This run uses the ASAP7 PDK with modified .lib files. The gates' delay, capacitance and power values were changed, so the results differ from those of the original ASAP7. The other PDK files (.lef, .gds, wire RC) are unchanged.

$ cat config.mk
export PLATFORM = asap7
export DESIGN_NAME = ifetch_ctrl
export DESIGN_NICKNAME = d
export VERILOG_FILES = /design/src/rtl/ifetch_ctrl.sv
export SDC_FILE = /design/constraint.sdc
export NUM_CORES = 1
export LEC_CHECK = 0
export ABC_AREA = 0
export BUFFER_PORTS_ARGS = -buffer_cell BUFx2_ASAP7_75t_R
export CAP_MARGIN = 20
export CORE_MARGIN = 1.2
export CORE_UTILIZATION = 43
export CORNER = WC
export CTS_CLUSTER_DIAMETER = 40
export DETAILED_ROUTE_END_ITERATION = 8
export PLACE_DENSITY = 0.65
export SLEW_MARGIN = 10
export SYNTH_ARGS = -nofsm -noshare
export SYNTH_HDL_FRONTEND = slang
export SYNTH_SLANG_ARGS = --single-unit
export WC_NLDM_LIB_FILES = /design/modified/asap7sc7p5t_AO_RVT_SS_nldm_211120.lib /design/modified/asap7sc7p5t_INVBUF_RVT_SS_nldm_220122.lib /design/modified/asap7sc7p5t_OA_RVT_SS_nldm_211120.lib /design/modified/asap7sc7p5t_SIMPLE_RVT_SS_nldm_211120.lib /design/modified/asap7sc7p5t_SEQ_RVT_SS_nldm_220123.lib
$ cat constraint.sdc
# times in ps, capacitances in fF
create_clock -name clk -period 762 [get_ports clk]
set_input_delay 76.2 -clock clk [delete_from_list [all_inputs] [get_ports clk]]
set_output_delay 76.2 -clock clk [all_outputs]
set_load 2 [all_outputs]
$ cat src/rtl/ifetch_ctrl.sv
// Fetch sequencer for a synchronous instruction memory: owns the fetch PC, tracks which PC
// the memory output belongs to, and hands instructions to decode over a valid/ready handshake.
module ifetch_ctrl #(
    parameter logic [31:0] RESET_PC  = 32'h0000_0000,
    parameter logic [31:0] NOP_INSTR = 32'h0000_0013
) (
    input  logic        clk,
    input  logic        rst,
    input  logic        fetch_en,
    input  logic        redirect_valid,
    input  logic [31:0] redirect_pc,
    output logic [31:0] imem_addr,
    output logic        imem_stall,
    input  logic [31:0] imem_data,
    output logic        id_valid,
    input  logic        id_ready,
    output logic [31:0] id_instr,
    output logic [31:0] id_pc,
    output logic [31:0] instr_cnt,
    output logic [31:0] bubble_cnt
);

    typedef enum logic [0:0] {
        IDLE = 1'b0,
        RUN  = 1'b1
    } state_t;

    state_t      state_r;
    logic [31:0] pc_f_r;
    logic        resp_valid_r;
    logic [31:0] resp_pc_r;
    logic [31:0] instr_cnt_r;
    logic [31:0] bubble_cnt_r;
    logic        id_valid_s;
    logic        stall_s;

    // Handshake view of the response; a redirect squashes whatever is being shown this cycle.
    always_comb begin
        id_valid_s = resp_valid_r & ~redirect_valid;
        stall_s    = resp_valid_r & ~id_ready & ~redirect_valid;
        if (id_valid_s) begin
            id_instr = imem_data;
        end else begin
            id_instr = NOP_INSTR;
        end
    end

    assign id_valid   = id_valid_s;
    assign imem_stall = stall_s;
    assign imem_addr  = pc_f_r;
    assign id_pc      = resp_pc_r;
    assign instr_cnt  = instr_cnt_r;
    assign bubble_cnt = bubble_cnt_r;

    // Fetch PC, response tracking, run/idle control and delivery counters.
    always_ff @(posedge clk) begin
        if (rst) begin
            pc_f_r       <= RESET_PC;
            resp_valid_r <= 1'b0;
            resp_pc_r    <= RESET_PC;
            state_r      <= IDLE;
            instr_cnt_r  <= 32'd0;
            bubble_cnt_r <= 32'd0;
        end else begin
            if (id_valid_s && id_ready) begin
                instr_cnt_r <= instr_cnt_r + 32'd1;
            end
            if ((state_r == RUN) && !id_valid_s) begin
                bubble_cnt_r <= bubble_cnt_r + 32'd1;
            end

            if (redirect_valid) begin
                pc_f_r       <= {redirect_pc[31:2], 2'b00};
                resp_valid_r <= 1'b0;
            end else if (stall_s) begin
                // imem holds its output too, so the held word and resp_pc_r stay paired
                pc_f_r       <= pc_f_r;
                resp_valid_r <= resp_valid_r;
            end else begin
                case (state_r)
                    IDLE: begin
                        if (fetch_en) begin
                            state_r <= RUN;
                        end
                    end
                    RUN: begin
                        if (!fetch_en) begin
                            state_r <= IDLE;
                        end
                    end
                    default: begin
                        state_r <= IDLE;
                    end
                endcase

                if ((state_r == RUN) && fetch_en) begin
                    resp_pc_r    <= pc_f_r;
                    resp_valid_r <= 1'b1;
                    pc_f_r       <= pc_f_r + 32'd4;
                end else begin
                    resp_valid_r <= 1'b0;
                end
            end
        end
    end

endmodule

$ cat asap7_excerpts/config.mk
# Excerpt of asap7/config.mk
# The design's config.mk overrides what is set with ?=.
export DONT_USE_CELLS          = *x1p*_ASAP7* *xp*_ASAP7*
export DONT_USE_CELLS          += SDF* ICG*
export MIN_ROUTING_LAYER       ?= M2
export MIN_CLK_ROUTING_LAYER   ?= M4
export MAX_ROUTING_LAYER       ?= M7
$ cat asap7_excerpts/tech.lef
# Excerpt of asap7/lef/asap7_tech_1x_201209.lef
LAYER M1
  TYPE ROUTING ;
  DIRECTION VERTICAL ;
  PITCH 0.036 ;
  WIDTH 0.018 ;
END M1
LAYER M2
  TYPE ROUTING ;
  DIRECTION HORIZONTAL ;
  WIDTH 0.018 ;
  PITCH 0.045 0.036 ;
END M2
LAYER M3
  TYPE ROUTING ;
  DIRECTION VERTICAL ;
  PITCH 0.036 ;
  WIDTH 0.018 ;
END M3
LAYER M4
  TYPE ROUTING ;
  DIRECTION HORIZONTAL ;
  PITCH 0.048 ;
  WIDTH 0.024 ;
END M4
LAYER M5
  TYPE ROUTING ;
  DIRECTION VERTICAL ;
  PITCH 0.048 ;
  WIDTH 0.024 ;
END M5
LAYER M6
  TYPE ROUTING ;
  DIRECTION HORIZONTAL ;
  PITCH 0.064 ;
  WIDTH 0.032 ;
END M6
LAYER M7
  TYPE ROUTING ;
  DIRECTION VERTICAL ;
  PITCH 0.064 ;
  WIDTH 0.032 ;
  TYPE ROUTING ;
  DIRECTION VERTICAL ;
END M7
# Excerpt of asap7/lef/asap7sc7p5t_28_R_1x_220121a.lef
SITE asap7sc7p5t
  CLASS CORE ;
  SIZE 0.054 BY 0.270 ;
END asap7sc7p5t
$ cat asap7_excerpts/setRC.tcl
# Excerpt of asap7/setRC.tcl
# Resistance in kohm and capacitance in fF, per um of wire. Final timing uses extracted values instead.
set_layer_rc -layer M2 -resistance 4.62311E-02 -capacitance 1.84542E-01
set_layer_rc -layer M3 -resistance 3.63251E-02 -capacitance 1.53955E-01
set_layer_rc -layer M4 -resistance 2.03083E-02 -capacitance 1.89434E-01
set_layer_rc -layer M5 -resistance 1.93005E-02 -capacitance 1.71593E-01
set_layer_rc -layer M6 -resistance 1.18619E-02 -capacitance 1.76146E-01
set_layer_rc -layer M7 -resistance 1.25311E-02 -capacitance 1.47030E-01
set_wire_rc -signal -resistance 3.23151E-02 -capacitance 1.73323E-01
set_wire_rc -clock -resistance 5.13971E-02 -capacitance 1.44549E-01
$ cat asap7_excerpts/modified/cells.lib
/* modified .lib: these are not the original PDK's values */
/* Excerpt of the modified library that the flow read. It holds, for a selection of cell families,
   the type with the most total area after synthesis (run 1). Some cells of the worst setup path
   after synthesis (run 1) are included. Some of that path's arcs have their delay table, with only
   the index points near the path's slews and loads. Of an arc's conditions, only those that set its
   delay on the path are kept. The other tables are samples, cut to their first index points. Units
   and nominal conditions, the same in each file, are given once. Everything else is left out. */
/* /design/modified/asap7sc7p5t_AO_RVT_SS_nldm_211120.lib (modified) */
library (asap7sc7p5t_AO_RVT_SS_nldm_211120) {
  delay_model : table_lookup;
  capacitive_load_unit (1,ff);
  leakage_power_unit : "1pW";
  time_unit : "1ps";
  voltage_unit : "1V";
  nom_voltage : 0.63;
  lu_table_template (delay_template_7x7_x1) {
    variable_1 : input_net_transition;
    variable_2 : total_output_net_capacitance;
  }
  cell (AO21x1_ASAP7_75t_R) {
    area : 0.08748;
    leakage_power () {
      value : 1164.77;
    }
    pin (Y) {
      direction : output;
      function : "(A1 * A2) + (B)";
      timing () {
        related_pin : "A1";
        timing_sense : positive_unate;
        timing_type : combinational;
        cell_rise (delay_template_7x7_x1) {
          index_1 ("5, 10");
          index_2 ("0.72, 1.44");
          values ( \
            "30.9083, 37.4854", \
            "32.49, 39.071" \
          );
        }
      }
    }
    pin (A1) {
      direction : input;
      capacitance : 0.519651;
    }
    pin (A2) {
      direction : input;
      capacitance : 0.533535;
    }
    pin (B) {
      direction : input;
      capacitance : 0.534432;
    }
  }
}
/* /design/modified/asap7sc7p5t_INVBUF_RVT_SS_nldm_220122.lib (modified) */
library (asap7sc7p5t_INVBUF_RVT_SS_nldm_211120) {
  lu_table_template (delay_template_7x7_x1) {
    variable_1 : input_net_transition;
    variable_2 : total_output_net_capacitance;
  }
  power_lut_template (power_template_7x7_x1) {
    variable_1 : input_transition_time;
    variable_2 : total_output_net_capacitance;
  }
  cell (BUFx2_ASAP7_75t_R) {
    area : 0.0729;
    leakage_power () {
      value : 1188.12;
    }
    pin (Y) {
      direction : output;
      function : "A";
      timing () {
        related_pin : "A";
        timing_sense : positive_unate;
        timing_type : combinational;
        cell_rise (delay_template_7x7_x1) {
          index_1 ("20, 40, 80, 160");
          index_2 ("1.44, 2.88, 5.76, 11.52");
          values ( \
            "40.9589, 48.1834, 61.4307, 87.0361", \
            "50.2817, 57.5344, 70.7939, 96.2844", \
            "64.2441, 71.701, 85.1343, 110.805", \
            "83.4752, 91.3883, 104.924, 130.749" \
          );
        }
      }
      internal_power () {
        related_pin : "A";
        rise_power (power_template_7x7_x1) {
          index_1 ("5, 10");
          index_2 ("1.44, 2.88");
          values ( \
            "0.0835297, 0.0873343", \
            "0.082375, 0.0860521" \
          );
        }
      }
    }
    pin (A) {
      direction : input;
      capacitance : 0.410265;
    }
  }
  cell (INVx1_ASAP7_75t_R) {
    area : 0.04374;
    leakage_power () {
      value : 544.512;
    }
    pin (Y) {
      direction : output;
      function : "!A";
      internal_power () {
        related_pin : "A";
        rise_power (power_template_7x7_x1) {
          index_1 ("5, 10, 20");
          index_2 ("0.72, 1.44, 2.88");
          values ( \
            "0.0747852, 0.0759396, 0.0767603", \
            "0.0726473, 0.0742929, 0.0752603", \
            "0.0701977, 0.0713354, 0.0725478" \
          );
        }
      }
    }
    pin (A) {
      direction : input;
      capacitance : 0.636643;
    }
  }
  cell (INVx2_ASAP7_75t_R) {
    area : 0.05832;
    pin (Y) {
      direction : output;
      function : "!A";
      timing () {
        related_pin : "A";
        timing_sense : negative_unate;
        timing_type : combinational;
        cell_fall (delay_template_7x7_x1) {
          index_1 ("20, 40, 80");
          index_2 ("1.44, 2.88, 5.76");
          values ( \
            "16.343, 21.6667, 30.7164", \
            "22.0426, 29.4541, 40.648", \
            "29.7559, 40.2879, 55.8654" \
          );
        }
      }
    }
    pin (A) {
      direction : input;
      capacitance : 1.2203;
    }
  }
}
/* /design/modified/asap7sc7p5t_OA_RVT_SS_nldm_211120.lib (modified) */
library (asap7sc7p5t_OA_RVT_SS_nldm_211120) {
  lu_table_template (delay_template_7x7_x1) {
    variable_1 : input_net_transition;
    variable_2 : total_output_net_capacitance;
  }
  cell (OA211x2_ASAP7_75t_R) {
    area : 0.11664;
    leakage_power () {
      value : 1391.73;
    }
    pin (Y) {
      direction : output;
      function : "(A1 * B * C) + (A2 * B * C)";
      timing () {
        related_pin : "B";
        timing_sense : positive_unate;
        timing_type : combinational;
        when : "(A1 * A2 * C)";
        cell_fall (delay_template_7x7_x1) {
          index_1 ("10, 20, 40");
          index_2 ("1.44, 2.88");
          values ( \
            "84.2718, 93.921", \
            "89.2358, 98.881", \
            "100.124, 109.762" \
          );
        }
      }
    }
    pin (A1) {
      direction : input;
      capacitance : 0.362014;
    }
    pin (A2) {
      direction : input;
      capacitance : 0.385122;
    }
    pin (B) {
      direction : input;
      capacitance : 0.291954;
    }
    pin (C) {
      direction : input;
      capacitance : 0.300125;
    }
  }
}
/* /design/modified/asap7sc7p5t_SIMPLE_RVT_SS_nldm_211120.lib (modified) */
library (asap7sc7p5t_SIMPLE_RVT_SS_nldm_211120) {
  lu_table_template (delay_template_7x7_x1) {
    variable_1 : input_net_transition;
    variable_2 : total_output_net_capacitance;
  }
  cell (AND2x2_ASAP7_75t_R) {
    area : 0.08748;
    leakage_power () {
      value : 1422.83;
    }
    pin (Y) {
      direction : output;
      function : "(A * B)";
      timing () {
        related_pin : "A";
        timing_sense : positive_unate;
        timing_type : combinational;
        cell_rise (delay_template_7x7_x1) {
          index_1 ("5, 10, 20");
          index_2 ("1.44, 2.88");
          values ( \
            "43.3473, 52.039", \
            "45.5317, 54.2191", \
            "49.5446, 58.2049" \
          );
        }
      }
    }
    pin (A) {
      direction : input;
      capacitance : 0.492246;
    }
    pin (B) {
      direction : input;
      capacitance : 0.539427;
    }
  }
  cell (NAND2x1_ASAP7_75t_R) {
    area : 0.08748;
    leakage_power () {
      value : 683.333;
    }
    pin (Y) {
      direction : output;
      function : "(!A) + (!B)";
      timing () {
        related_pin : "B";
        timing_sense : negative_unate;
        timing_type : combinational;
        cell_rise (delay_template_7x7_x1) {
          index_1 ("40, 80");
          index_2 ("1.44, 2.88, 5.76, 11.52");
          values ( \
            "44.9632, 60.0104, 88.4773, 144.751", \
            "60.1477, 80.517, 111.36, 167.595" \
          );
        }
      }
    }
    pin (A) {
      direction : input;
      capacitance : 0.721421;
    }
    pin (B) {
      direction : input;
      capacitance : 0.721066;
    }
  }
  cell (NOR2x1_ASAP7_75t_R) {
    area : 0.08748;
    leakage_power () {
      value : 811.518;
    }
    pin (Y) {
      direction : output;
      function : "(!A * !B)";
      timing () {
        related_pin : "A";
        timing_sense : negative_unate;
        timing_type : combinational;
        cell_rise (delay_template_7x7_x1) {
          index_1 ("5, 10, 20");
          index_2 ("0.72, 1.44");
          values ( \
            "12.8291, 17.1072", \
            "14.3307, 18.6405", \
            "16.93, 21.2721" \
          );
        }
      }
    }
    pin (A) {
      direction : input;
      capacitance : 1.03423;
    }
    pin (B) {
      direction : input;
      capacitance : 1.05122;
    }
  }
  cell (OR4x1_ASAP7_75t_R) {
    area : 0.10206;
    leakage_power () {
      value : 1094.93;
    }
    pin (Y) {
      direction : output;
      function : "(A) + (B) + (C) + (D)";
      timing () {
        related_pin : "A";
        timing_sense : positive_unate;
        timing_type : combinational;
        cell_rise (delay_template_7x7_x1) {
          index_1 ("5, 10, 20");
          index_2 ("0.72, 1.44, 2.88");
          values ( \
            "15.4666, 19.3818, 26.8824", \
            "16.9701, 20.886, 28.4275", \
            "19.8069, 23.731, 31.1853" \
          );
        }
      }
    }
    pin (A) {
      direction : input;
      capacitance : 0.47089;
    }
    pin (B) {
      direction : input;
      capacitance : 0.433398;
    }
    pin (C) {
      direction : input;
      capacitance : 0.429975;
    }
    pin (D) {
      direction : input;
      capacitance : 0.446204;
    }
  }
  cell (TIELOx1_ASAP7_75t_R) {
    area : 0.04374;
    leakage_power () {
      value : 1.35855;
    }
    pin (L) {
      direction : output;
      function : "0";
    }
  }
  cell (XNOR2x2_ASAP7_75t_R) {
    area : 0.16038;
    leakage_power () {
      value : 3378.36;
    }
    pin (Y) {
      direction : output;
      function : "(A * B) + (!A * !B)";
      timing () {
        related_pin : "A";
        timing_sense : positive_unate;
        timing_type : combinational;
        when : "B";
        cell_rise (delay_template_7x7_x1) {
          index_1 ("5, 10, 20");
          index_2 ("1.44, 2.88, 5.76");
          values ( \
            "31.2591, 37.028, 46.9956", \
            "32.5564, 38.3273, 48.2959", \
            "35.1132, 40.8736, 50.8453" \
          );
        }
      }
    }
    pin (A) {
      direction : input;
      capacitance : 0.820994;
    }
    pin (B) {
      direction : input;
      capacitance : 0.7815;
    }
  }
}
/* /design/modified/asap7sc7p5t_SEQ_RVT_SS_nldm_220123.lib (modified) */
library (asap7sc7p5t_SEQ_RVT_SS_nldm_220123) {
  lu_table_template (delay_template_7x7) {
    variable_1 : input_net_transition;
    variable_2 : total_output_net_capacitance;
  }
  power_lut_template (passive_power_template_7x1) {
    variable_1 : input_transition_time;
  }
  cell (DFFHQNx1_ASAP7_75t_R) {
    area : 0.2916;
    leakage_power () {
      value : 2864.9;
    }
    pin (QN) {
      direction : output;
      function : "IQN";
      timing () {
        related_pin : "CLK";
        timing_sense : non_unate;
        timing_type : rising_edge;
        cell_rise (delay_template_7x7) {
          index_1 ("5, 10");
          index_2 ("0.72, 1.44");
          values ( \
            "101.962, 113.271", \
            "104.637, 115.938" \
          );
        }
      }
    }
    pin (CLK) {
      direction : input;
      capacitance : 0.437705;
      internal_power () {
        when : "(!D * !QN)";
        fall_power (passive_power_template_7x1) {
          index_1 ("5, 10");
          values ( \
            "0.234677, 0.233583" \
          );
        }
      }
    }
    pin (D) {
      direction : input;
      capacitance : 0.514231;
    }
    ff (IQN,IQNN) {
      clocked_on : "CLK";
      next_state : "!D";
    }
  }
}
Results with the modified .lib:
* Cells and area after synthesis (run 1), for the excerpt's cell types
** Cells by type
- DFFHQNx1 :: number 126, area 36.742 µm²
- BUFx2 :: number 96, area 6.998 µm²
- INVx1 :: number 136, area 5.949 µm²
- AND2x2 :: number 67, area 5.861 µm²
- XNOR2x2 :: number 34, area 5.453 µm²
- OR4x1 :: number 53, area 5.409 µm²
- OA211x2 :: number 41, area 4.782 µm²
- AO21x1 :: number 40, area 3.499 µm²
- NAND2x1 :: number 22, area 1.925 µm²
- NOR2x1 :: number 15, area 1.312 µm²
- INVx2 :: number 1, area 0.058 µm²
- TIELOx1 :: number 1, area 0.044 µm²
- types not in the excerpt (20) :: number 244, area 25.909 µm²
- all cells :: number 876, area 103.941 µm²

* Worst setup path after synthesis (run 1), arc by arc
Ideal clock, no wire load.
** Start of the path
- Kind :: reg-to-reg
- Launch clock arrival :: 0.0 ps
** Arc by arc
- DFFHQNx1 :: timing arc CLK -> QN, transitions rise -> rise, input slew 0.0 ps, fanout 1, output load 0.91 fF, cell delay 102.2 ps, output arrival 102.2 ps
- BUFx6f :: timing arc A -> Y, transitions rise -> rise, input slew 45.8 ps, fanout 8, output load 4.62 fF, cell delay 49.7 ps, output arrival 151.9 ps
- INVx2 :: timing arc A -> Y, transitions rise -> fall, input slew 25.1 ps, fanout 3, output load 1.69 fF, cell delay 18.8 ps, output arrival 170.7 ps
- OA211x2 :: timing arc B -> Y, transitions fall -> fall, input slew 18.7 ps, fanout 4, output load 2.58 fF, cell delay 96.2 ps, output arrival 266.9 ps
- NAND2x1 :: timing arc B -> Y, transitions fall -> rise, input slew 47.0 ps, fanout 6, output load 2.96 fF, cell delay 64.4 ps, output arrival 331.3 ps
- BUFx2 :: timing arc A -> Y, transitions rise -> rise, input slew 86.1 ps, fanout 10, output load 3.85 fF, cell delay 77.7 ps, output arrival 409.0 ps
- OA211x2 :: timing arc A2 -> Y, transitions rise -> rise, input slew 48.3 ps, fanout 1, output load 0.41 fF, cell delay 70.3 ps, output arrival 479.3 ps
- BUFx2 :: timing arc A -> Y, transitions rise -> rise, input slew 27.6 ps, fanout 1, output load 0.51 fF, cell delay 39.8 ps, output arrival 519.2 ps
** At the end point
- Arrival time :: 519.2 ps
- Data required time :: 719.5 ps
- Path slack :: 200.4 ps

Results with the modified .lib:
==> results of run 1 <==
stage by stage:
step	cells	hold WS, ps
2_1_floorplan	879	87.8
3_3_place_gp	1116	120
3_5_place_dp	1116	121
4_1_cts	1177	0.309
5_1_grt	1183	0.290
6_report	1183	5.91
cell type report:
class / instances / area [um^2]
repair buffers: 269 / 19.8
clock buffers: 21 / 4.42
tie cells: 4 / 0.175
clock inverters: 11 / 1.01
flip-flops and latches: 126 / 36.7
inverters: 137 / 6.08
well taps: 114 / 3.32
multi-input cells: 501 / 52.3
fillers: 1307 / 115
power breakdown:
group	internal, mW	total (mW)	switching, mW
clock	0.0619	0.131	0.0695
combinational	0.0142	0.0339	0.0188
sequential	0.0825	0.0865	0.00365
layer usage:
metal | up-vias | GRT usage, % | part of all wire, %
M7 | - | 0 | 0
M6 | 0 | 0 | 0
M5 | 0 | 3.27 | 5.5
M4 | 157 | 3.88 | 10
M3 | 485 | 16.9 | 46
M2 | 4234 | 19.2 | 38
M1 | 3270 | - | -
worst reg2reg max path, stage delays in order (launching register included):
cell	delay, ps
DFFHQNx1	174
INVx2	45
OA211x2	133
NAND2x1	54
BUFx3	98
OA211x2	106
Yosys cell counts:
cell,instances,area share [%]
AOI21x1,14,1.6
AOI22x1,1,0.14
INVx1,136,5.7
AND5x1,1,0.11
TIELOx1,1,0.042
OR2x2,23,1.9
OA211x2,41,4.6
AND3x1,29,2.4
BUFx3,5,0.42
OAI22x1,1,0.14
AOI211x1,6,1.0
AND2x2,67,5.6
BUFx4f,1,0.11
OR3x1,58,4.9
INVx2,1,0.056
AO32x1,6,0.67
AO21x1,40,3.4
OAI21x1,26,2.9
XNOR2x1,2,0.34
AO22x1,2,0.25
DFFHQNx1,126,35
XNOR2x2,34,5.2
AO221x1,6,0.84
OA21x2,20,2.0
NOR2x1,15,1.3
OR5x1,29,3.3
AND4x1,2,0.20
NOR3x1,3,0.46
BUFx6f,9,1.3
OR4x1,53,5.2
BUFx2,96,6.7
NAND2x1,22,1.9
logic make-up (layout without fill, tap and decap cells):
logic type,count (synthesis),in the layout
XOR/XNOR,36,36
buffers and inverters,248,438
flip-flops,126,126
other,1,4
AND/OR/NAND/NOR,302,302
AO/OA/AOI/OAI,163,163
how the worst min path moves through the flow:
stage,start,end,cells after the start
floorplan,redirect_pc[25],imem_addr[25]$_SDFFE_PP0P_,2
detailed placement,redirect_valid,resp_valid_r$_SDFFE_PP0N_,3
CTS,redirect_pc[24],imem_addr[24]$_SDFFE_PP0P_,4
global route,redirect_pc[28],imem_addr[28]$_SDFFE_PP0P_,3
finish,redirect_pc[24],imem_addr[24]$_SDFFE_PP0P_,4
global placement,redirect_valid,resp_valid_r$_SDFFE_PP0N_,3
cell usage in the layout (no fill, tap or decap), types with 3 or more instances in the layout:
cell type	count
AND2x2	67
AND3x1	29
AO21x1	40
AO221x1	6
AO32x1	6
AOI211x1	6
AOI21x1	14
BUFx10	16
BUFx12f	4
BUFx2	258
BUFx3	10
DFFHQNx1	126
INVx1	133
INVx2	4
INVx4	4
INVx5	3
NAND2x1	22
NOR2x1	15
NOR3x1	3
OA211x2	41
OA21x2	20
OAI21x1	26
OR2x2	23
OR3x1	58
OR4x1	53
OR5x1	29
TIELOx1	4
XNOR2x2	34
state kept, by name, indices dropped and copies added, names as in the netlist:
| register | cells |
|---|---|
| bubble_cnt | 32 |
| instr_cnt | 32 |
| id_pc | 30 |
| imem_addr | 30 |
| resp_valid_r | 1 |
| state_r | 1 |
timing repair:
action,CTS,global route
hold endpoints to repair,20,6
setup buffers,0,0
hold buffers,29,6
==> out/qor.txt, run 1 <==
port bufs - 224
critical path's slowest cell - DFFHQNx1
Die Y - 17.9 um
total grt overflow - 0
Wirelength per Cell - 2.02 um
die area - 322 um^2
status - complete, no violations
slowest stage delay, CP - 159 ps
sequential fraction of the synthesis area - 35.3%
complex-gate fraction of the synthesized area - 17.5%
Crit path max-delay family - buffers and inverters
Final Util - 51.9%
Core ar. - 239 um^2
Initial Utilization - 43.6%
Setup violations, final - 0
Area Growth Syn to Fin - 19.2%
setup TNS - 0 ps
Pre-antenna DRT Iters - 4
Crit. End Element - primary output
Residual DRC - 0
Reg2Reg Depth - 5
Worst R2R End - id_pc[30]$_SDFFE_PP0P_
area share of xor/xnor cells in the synthesized design - 5.58%
Pwr Density - 2030 nW/um^2
Adder-Cell Fraction of Synth Area - 0%
crit path kind - reg -> out
Via density - 6.89
final slew viol count - 0
WP data required - 686 ps
largest net degree at the start of global routing - 61
TritonCTS clock tree - built
Critical Path Start - resp_valid_r$_SDFFE_PP0N_
M2 Wirelength - 919 um
element type at the critical path start - register
1st-iter DRT viols - 161
Hold Path Class - in -> reg
M4 WL - 242 um
drt total wl - 2390 um
worst-path cell chain - OR2x2, INVx2, BUFx3, AND2x2, BUFx2
Pwr Total - 252 uW
H-tree depth - 4
fraction of layout cells with a size suffix above 1 - 45.8%
Synth Register Bits - 126
gr usage total - 8.83%
I/O Pins - 231
ANT cells - 0
Worst EP arrival - 639 ps
placed wire-length estimate - 1740 um
final hold vios - 0
critical path fanouts, max - 36
main combinational cell family by area after synthesis - simple AND/OR/NAND/NOR gates
Rows - 57
VDD IR-drop max - 1.07 mV
DIE WIDTH - 17.9 um
Mapped Cells - 876
CTS Buf Count - 17
Final WS setup - 46.6 ps
r2r startpoint - state_r$_SDFFE_PP0P_
post-synth cell types - 32
post-cts resize count - 0
clk buf depth - 2
RSZ-0062 raised after global routing - false
R2R setup slack - 119 ps
CP endpoint - imem_stall
simple-gate share of the synthesized area - 27.2%
DRT antenna net count - 0
stages on the worst setup path - 5
maximum clock frequency - 1400 MHz
length of routed M3 wiring - 1100 um
Final min period - 715 ps
clk_skew - 10.7 ps
clk sinks - 126
Leak - 1320 nW
worst slack, placed - 129 ps
synth warn - 1
average cell area after synthesis - 0.119 um^2
cell area after placement - 116 um^2
final period utilization - 93.9%
Max Cap Viol - 0
synthesized cell area - 104 um^2
root buffer cell - BUFx4
total number of vias - 8,146
slew of the pin with the lowest slew margin - 242 ps
Buf+Inv Stages, Crit Path - 3
post-route cell area - 124 um^2
CTS clk-pin slew, worst paths - 34 ps
vias in the first global route - 7,588
Slew HR - 24.2%
worst skew pair latency - 165 ps
RD Place Congestion - 0.532
Final nets - 1,125
first-pass GRT wire length - 3730 um
Note: power is estimated with default switching activity, not from simulation.
==> run 2, diff against run 1 <==
--- a/config.mk
+++ b/config.mk
@@ -11,6 +11,7 @@
 export CORE_MARGIN = 1.2
 export CORE_UTILIZATION = 43
 export CORNER = WC
+export CTS_BUF_LIST = BUFx8_ASAP7_75t_R BUFx16f_ASAP7_75t_R
 export CTS_CLUSTER_DIAMETER = 40
 export DETAILED_ROUTE_END_ITERATION = 8
 export PLACE_DENSITY = 0.65
Results with the modified .lib:
==> out/qor.txt, run 2 (synthesis results as in run 1) <==
largest net degree at the start of global routing - 61 (unchanged)
CTS clk-pin slew, worst paths - 25 ps (-8 ps)
commonest non-fill, non-tap cell in the layout - BUFx2
placed wire-length estimate - 1740 um (unchanged)
drt total wl - 2380 um (-0.34%)
slew of the pin with the lowest slew margin - 240 ps (-2.73 ps)
Core ar. - 239 um^2 (unchanged)
Pwr Density - 2330 nW/um^2 (+15%)
WP data required - 686 ps (about the same)
Final WS setup - 67.5 ps (+20.8 ps)
setup TNS - 0 ps (unchanged)
final hold vios - 0 (unchanged)
maximum clock frequency - 1440 MHz (+3.0%)
Sequential Power Share - 30.0% (-4.3 points)
critical path fanouts, max - 36 (unchanged)
clk buf depth - 2 (unchanged)
Final nets - 1,099 (-2.3%)
GRT Max-Usage Layer - M2
Initial Utilization - 43.6% (unchanged)
root buffer cell - BUFx8
post-CTS setup buffers - 0 (unchanged)
M2 Track Usage GR - 19.1% (-0.16 points)
TritonCTS clock tree - built
Final Util - 52.0% (+0.12 points)
RD Place Congestion - 0.532 (unchanged)
worst skew pair latency - 148 ps (-18 ps)
M3 Track Usage GR - 16.8% (-0.083 points)
I/O Pins - 231 (unchanged)
Crit. End Element - primary output
M4 Usage GRT - 3.69% (-0.19 points)
Pwr Total - 289 uW (+15%)
Via density - 7.02 (+1.9%)
combinational power share - 11.3% (-2.2 points)
Area Growth Syn to Fin - 19.4%
Rows - 57 (unchanged)
Max Cap Viol - 0 (unchanged)
worst slack, placed - 129 ps (unchanged)
critical path's slowest cell - DFFHQNx1
clock network power share - 58.7% (+6.5 points)
clk sinks - 126 (unchanged)
die area - 322 um^2 (unchanged)
slowest stage delay, CP - 156 ps (-3 ps)
ANT cells - 0 (unchanged)
status - complete, no violations
total number of vias - 8,119 (-0.33%)
Setup violations, final - 0 (unchanged)
Worst EP arrival - 618 ps (-21 ps)
crit path kind - reg -> out
fill count - 1,290 (-1.3%)
vias in the first global route - 7,546 (-0.55%)
1st-iter DRT viols - 145 (-9.9%)
clk_skew - 10.9 ps (+0.195 ps)
element type at the critical path start - register
fraction of layout cells with a size suffix above 1 - 44.5% (-1.4 points)
DRT antenna net count - 0 (unchanged)
Die Y - 17.9 um (unchanged)
final slew viol count - 0 (unchanged)
Residual DRC - 0 (unchanged)
first-pass GRT wire length - 3710 um (-0.75%)
final period utilization - 91.1% (-2.7 points)
sw frac - 34.0% (-2.5 points)
total grt overflow - 0 (unchanged)
Pre-antenna DRT Iters - 3 (-1)
worst-path cell chain - OR2x2, INVx2, BUFx3, AND2x2, BUFx2
DIE WIDTH - 17.9 um (unchanged)
Hold Path Class - in -> reg
port bufs - 224 (unchanged)
RSZ-0062 raised after global routing - false
most frequent cells in the layout - BUFx2, INVx1, DFFHQNx1
Final min period - 695 ps (-20.8 ps)
Wirelength per Cell - 2.06 um (+1.9%)
NetSw - 98.4 uW (+7.0%)
Leak - 1340 nW (+1.3%)
R2R setup slack - 124 ps (+5 ps)
gr usage total - 8.75% (-0.079 points)
Slew HR - 25.1% (+0.85 points)
Int Power - 190 uW (+20%)
VDD IR-drop max - 1.55 mV (+45%)
CTS Buf Count - 17 (unchanged)
H-tree depth - 4 (unchanged)
-- run 2: what timing repair did --
item | CTS | global route
gates resized for setup | 0 | 0
setup endpoints to repair | 0 | 0
hold buffers | 9 | 0
hold endpoints to repair | 7 | 0
-- run 2: path summary, 6_finish.rpt --
check,start,to,cells past startpoint
worst min register to register,instr_cnt[21]$_SDFFE_PP0P_,instr_cnt[21]$_SDFFE_PP0P_,1
worst max-delay path,resp_valid_r$_SDFFE_PP0N_,imem_stall,5
worst min-delay path,redirect_pc[7],imem_addr[7]$_SDFFE_PP0P_,4
worst max register to register,state_r$_SDFFE_PP0P_,imem_addr[3]$_SDFFE_PP0P_,6
-- run 2: area by class of cell --
cell class | count | area, um^2 | share of cell area, %
multi-input cells | 501 | 52.3 | 42.1
tie cells | 4 | 0.175 | 0.141
well taps | 114 | 3.32 | 2.68
inverters | 137 | 6.08 | 4.90
clock inverters | 11 | 1.01 | 0.810
repair buffers | 243 | 17.9 | 14.4
clock buffers | 21 | 6.59 | 5.31
flip-flops and latches | 126 | 36.7 | 29.6
-- run 2: critical path, delay by kind of cell, from the launching register on --
kind                   cells  cell delay [ps]
buffers and inverters      3              170
DFF                        1              156
and+or+nand+nor            2              146
-- run 2: per-layer routing --
| layer | up-vias | routed length (um) |
|---|---|---|
| M1 | 3218 | - |
| M2 | 4248 | 912 |
| M3 | 491 | 1090 |
| M4 | 162 | 243 |
| M5 | 0 | 137 |
| M6 | 0 | 0 |
| M7 | - | 0 |
-- run 2: power groups by stage --
stage / registers, mW / clock network (mW) / logic [mW]
floorplan: 0.0886 / 0 / 0.0259
global placement: 0.0895 / 0 / 0.0326
detailed placement: 0.0895 / 0 / 0.0326
CTS: 0.0867 / 0.172 / 0.0331
global route: 0.0871 / 0.177 / 0.0350
finish: 0.0868 / 0.170 / 0.0327
-- run 2: per-stage QoR --
step | instances | cell area (um^2) | hold slack, ps
floorplan | 879 | 104 | 87.8
global placement | 1116 | 116 | 120
detailed placement | 1116 | 116 | 121
CTS | 1157 | 124 | 4.41
global route | 1157 | 124 | 5.32
finish | 1157 | 124 | 8.19
==> run 3, diff against run 2 <==
--- a/config.mk
+++ b/config.mk
@@ -8,6 +8,7 @@
 export ABC_AREA = 0
 export BUFFER_PORTS_ARGS = -buffer_cell BUFx2_ASAP7_75t_R
 export CAP_MARGIN = 20
+export CORE_ASPECT_RATIO = 0.5
 export CORE_MARGIN = 1.2
 export CORE_UTILIZATION = 43
 export CORNER = WC
Results with the modified .lib:
==> out/qor.txt, run 3 (synthesis results as in run 1) <==
vias in the first global route - 7,732 (+2.5%)
Sequential Power Share - 30.0% (about the same)
most frequent cells in the layout - BUFx2, INVx1, DFFHQNx1
total grt overflow - 0 (unchanged)
TritonCTS clock tree - built
combinational power share - 11.5% (+0.2 points)
maximum clock frequency - 1430 MHz (-0.68%)
post-CTS setup buffers - 0 (unchanged)
element type at the critical path start - register
drt total wl - 2470 um (+3.7%)
setup TNS - 0 ps (unchanged)
Final min period - 699 ps (+4.72 ps)
post-cts resize count - 0 (unchanged)
Leak - 1340 nW (+0.23%)
r2r startpoint - resp_valid_r$_SDFFE_PP0N_
1st-iter DRT viols - 224 (+54%)
CTS Buf Count - 17 (unchanged)
total number of vias - 8,270 (+1.9%)
DRT antenna net count - 0 (unchanged)
final slew viol count - 0 (unchanged)
Worst R2R End - id_pc[2]$_SDFFE_PP0P_
Pre-antenna DRT Iters - 3 (unchanged)
placed wire-length estimate - 1800 um (+3.8%)
worst skew pair latency - 150 ps (+3 ps)
Final nets - 1,099 (unchanged)
largest net degree at the start of global routing - 58 (-4.9%)
clk_skew - 11.1 ps (+0.184 ps)
Int Power - 196 uW (+3.2%)
Via density - 7.36 (+4.9%)
Area Growth Syn to Fin - 18.8%
port bufs - 224 (unchanged)
NetSw - 91.7 uW (-6.7%)
die area - 327 um^2 (+1.4%)
Residual DRC - 0 (unchanged)
Hold EP - imem_addr[20]$_SDFFE_PP0P_
clk buf depth - 2 (unchanged)
status - complete, no violations
fill count - 1,262 (-2.2%)
final period utilization - 91.8% (+0.62 points)
CTS Hold Bufs - 8 (-1)
H-tree depth - 4 (unchanged)
Pwr Total - 289 uW (-0.21%)
Setup violations, final - 0 (unchanged)
R2R setup slack - 134 ps (+11 ps)
Hold Path Class - in -> reg
root buffer cell - BUFx8
# placed instances - 1,082 (-3.0%)
commonest non-fill, non-tap cell in the layout - BUFx2
first-pass GRT wire length - 3840 um (+3.7%)
post-route cell area - 123 um^2 (-0.55%)
Pwr Density - 2340 nW/um^2 (+0.34%)
VDD IR-drop max - 1.66 mV (+7.1%)
Die Y - 13.4 um (-25%)
Max Cap Viol - 0 (unchanged)
crit path kind - reg -> out
RD Place Congestion - 0.543 (+2.1%)
CTS clk-pin slew, worst paths - 25 ps (about the same)
Reg2Reg Depth - 4 (-2)
DIE WIDTH - 24.4 um (+36%)
fraction of layout cells with a size suffix above 1 - 44.3% (-0.19 points)
Hold Crit Start - redirect_pc[20]
hold depth - 3 (-1)
RSZ-0062 raised after global routing - false
clock network power share - 58.4% (-0.3 points)
critical path fanouts, max - 36 (unchanged)
Core ar. - 237 um^2 (-0.73%)
sw frac - 31.8% (-2.2 points)
WP data required - 686 ps (about the same)
Slew HR - 18.1% (-7.0 points)
gr usage total - 9.14% (+0.39 points)
Initial Utilization - 43.9% (+0.32 points)
final hold vios - 0 (unchanged)
clk sinks - 126 (unchanged)
Rows - 40 (-30%)
final std cells w/o fill - 1,123 (-2.9%)
Crit. End Element - primary output
slew of the pin with the lowest slew margin - 262 ps (+22.4 ps)
Worst EP arrival - 623 ps (+5 ps)
Wirelength per Cell - 2.20 um (+6.8%)
ANT cells - 0 (unchanged)
I/O Pins - 231 (unchanged)
cell area after placement - 115 um^2 (-0.76%)
[run 3: changes by cell type in the layout (fill, tap and decap cells not counted), sizes merged]
| cell | previous run | this run |
|---|---|---|
| INV | 148 | 145 |
| BUF | 264 | 267 |
[run 3: layer usage]
metal	vias up	routed length, um	part of all wire (%)	global-route usage (%)
M1	3218	-	-	-
M2	4345	949	38	19.7
M3	487	1130	46	17.3
M4	220	191	7.7	3.11
M5	0	197	8.0	4.90
M6	0	0	0	0
M7	-	0	0	0
[run 3: metrics by stage]
| step | setup slack (ps) | hold slack (ps) | util (%) |
|---|---|---|---|
| after CTS | 53.7 | 2.35 | 52.1 |
| after global routing | 35.3 | 0.917 | 52.1 |
| final | 62.8 | 7.97 | 52.1 |
| after global placement | 137 | 129 | 48.6 |
| after detailed placement | 136 | 129 | 48.6 |
| after floorplan | 200 | 87.8 | - |
[run 3: worst max-delay path, stage by stage, from the launching register on]
cell      delay (ps)
DFFHQNx1         156
OR2x2             50
INVx2             18
BUFx3             99
AND2x2            95
BUFx2             55
[run 3: worst max path at each step]
stage | end | cells past startpoint | startpoint | slack (ps)
2_1_floorplan | id_pc[10]$_SDFFE_PP0P_ | 7 | state_r$_SDFFE_PP0P_ | 200
3_3_place_gp | imem_addr[17]$_SDFFE_PP0P_ | 5 | resp_valid_r$_SDFFE_PP0N_ | 137
3_5_place_dp | imem_addr[17]$_SDFFE_PP0P_ | 5 | resp_valid_r$_SDFFE_PP0N_ | 136
4_1_cts | imem_stall | 5 | resp_valid_r$_SDFFE_PP0N_ | 54
5_1_grt | imem_stall | 5 | resp_valid_r$_SDFFE_PP0N_ | 35
6_report | imem_stall | 5 | resp_valid_r$_SDFFE_PP0N_ | 63
[run 3: final cells by class]
cell class	instances	area (um^2)	area share [%]
repair buffers	243	18.1	14.6
multi-input cells	501	52.3	42.4
tie cells	4	0.175	0.142
inverters	137	6.08	4.92
clock buffers	24	7.26	5.88
well taps	80	2.33	1.89
clock inverters	8	0.525	0.425
flip-flops and latches	126	36.7	29.8
[run 3: power groups by stage]
stage,registers [mW],logic (mW),clock network [mW]
after floorplan,0.0886,0.0259,0
after CTS,0.0866,0.0336,0.171
after detailed placement,0.0894,0.0331,0
final,0.0867,0.0333,0.169
after global placement,0.0893,0.0329,0
after global routing,0.0870,0.0355,0.177
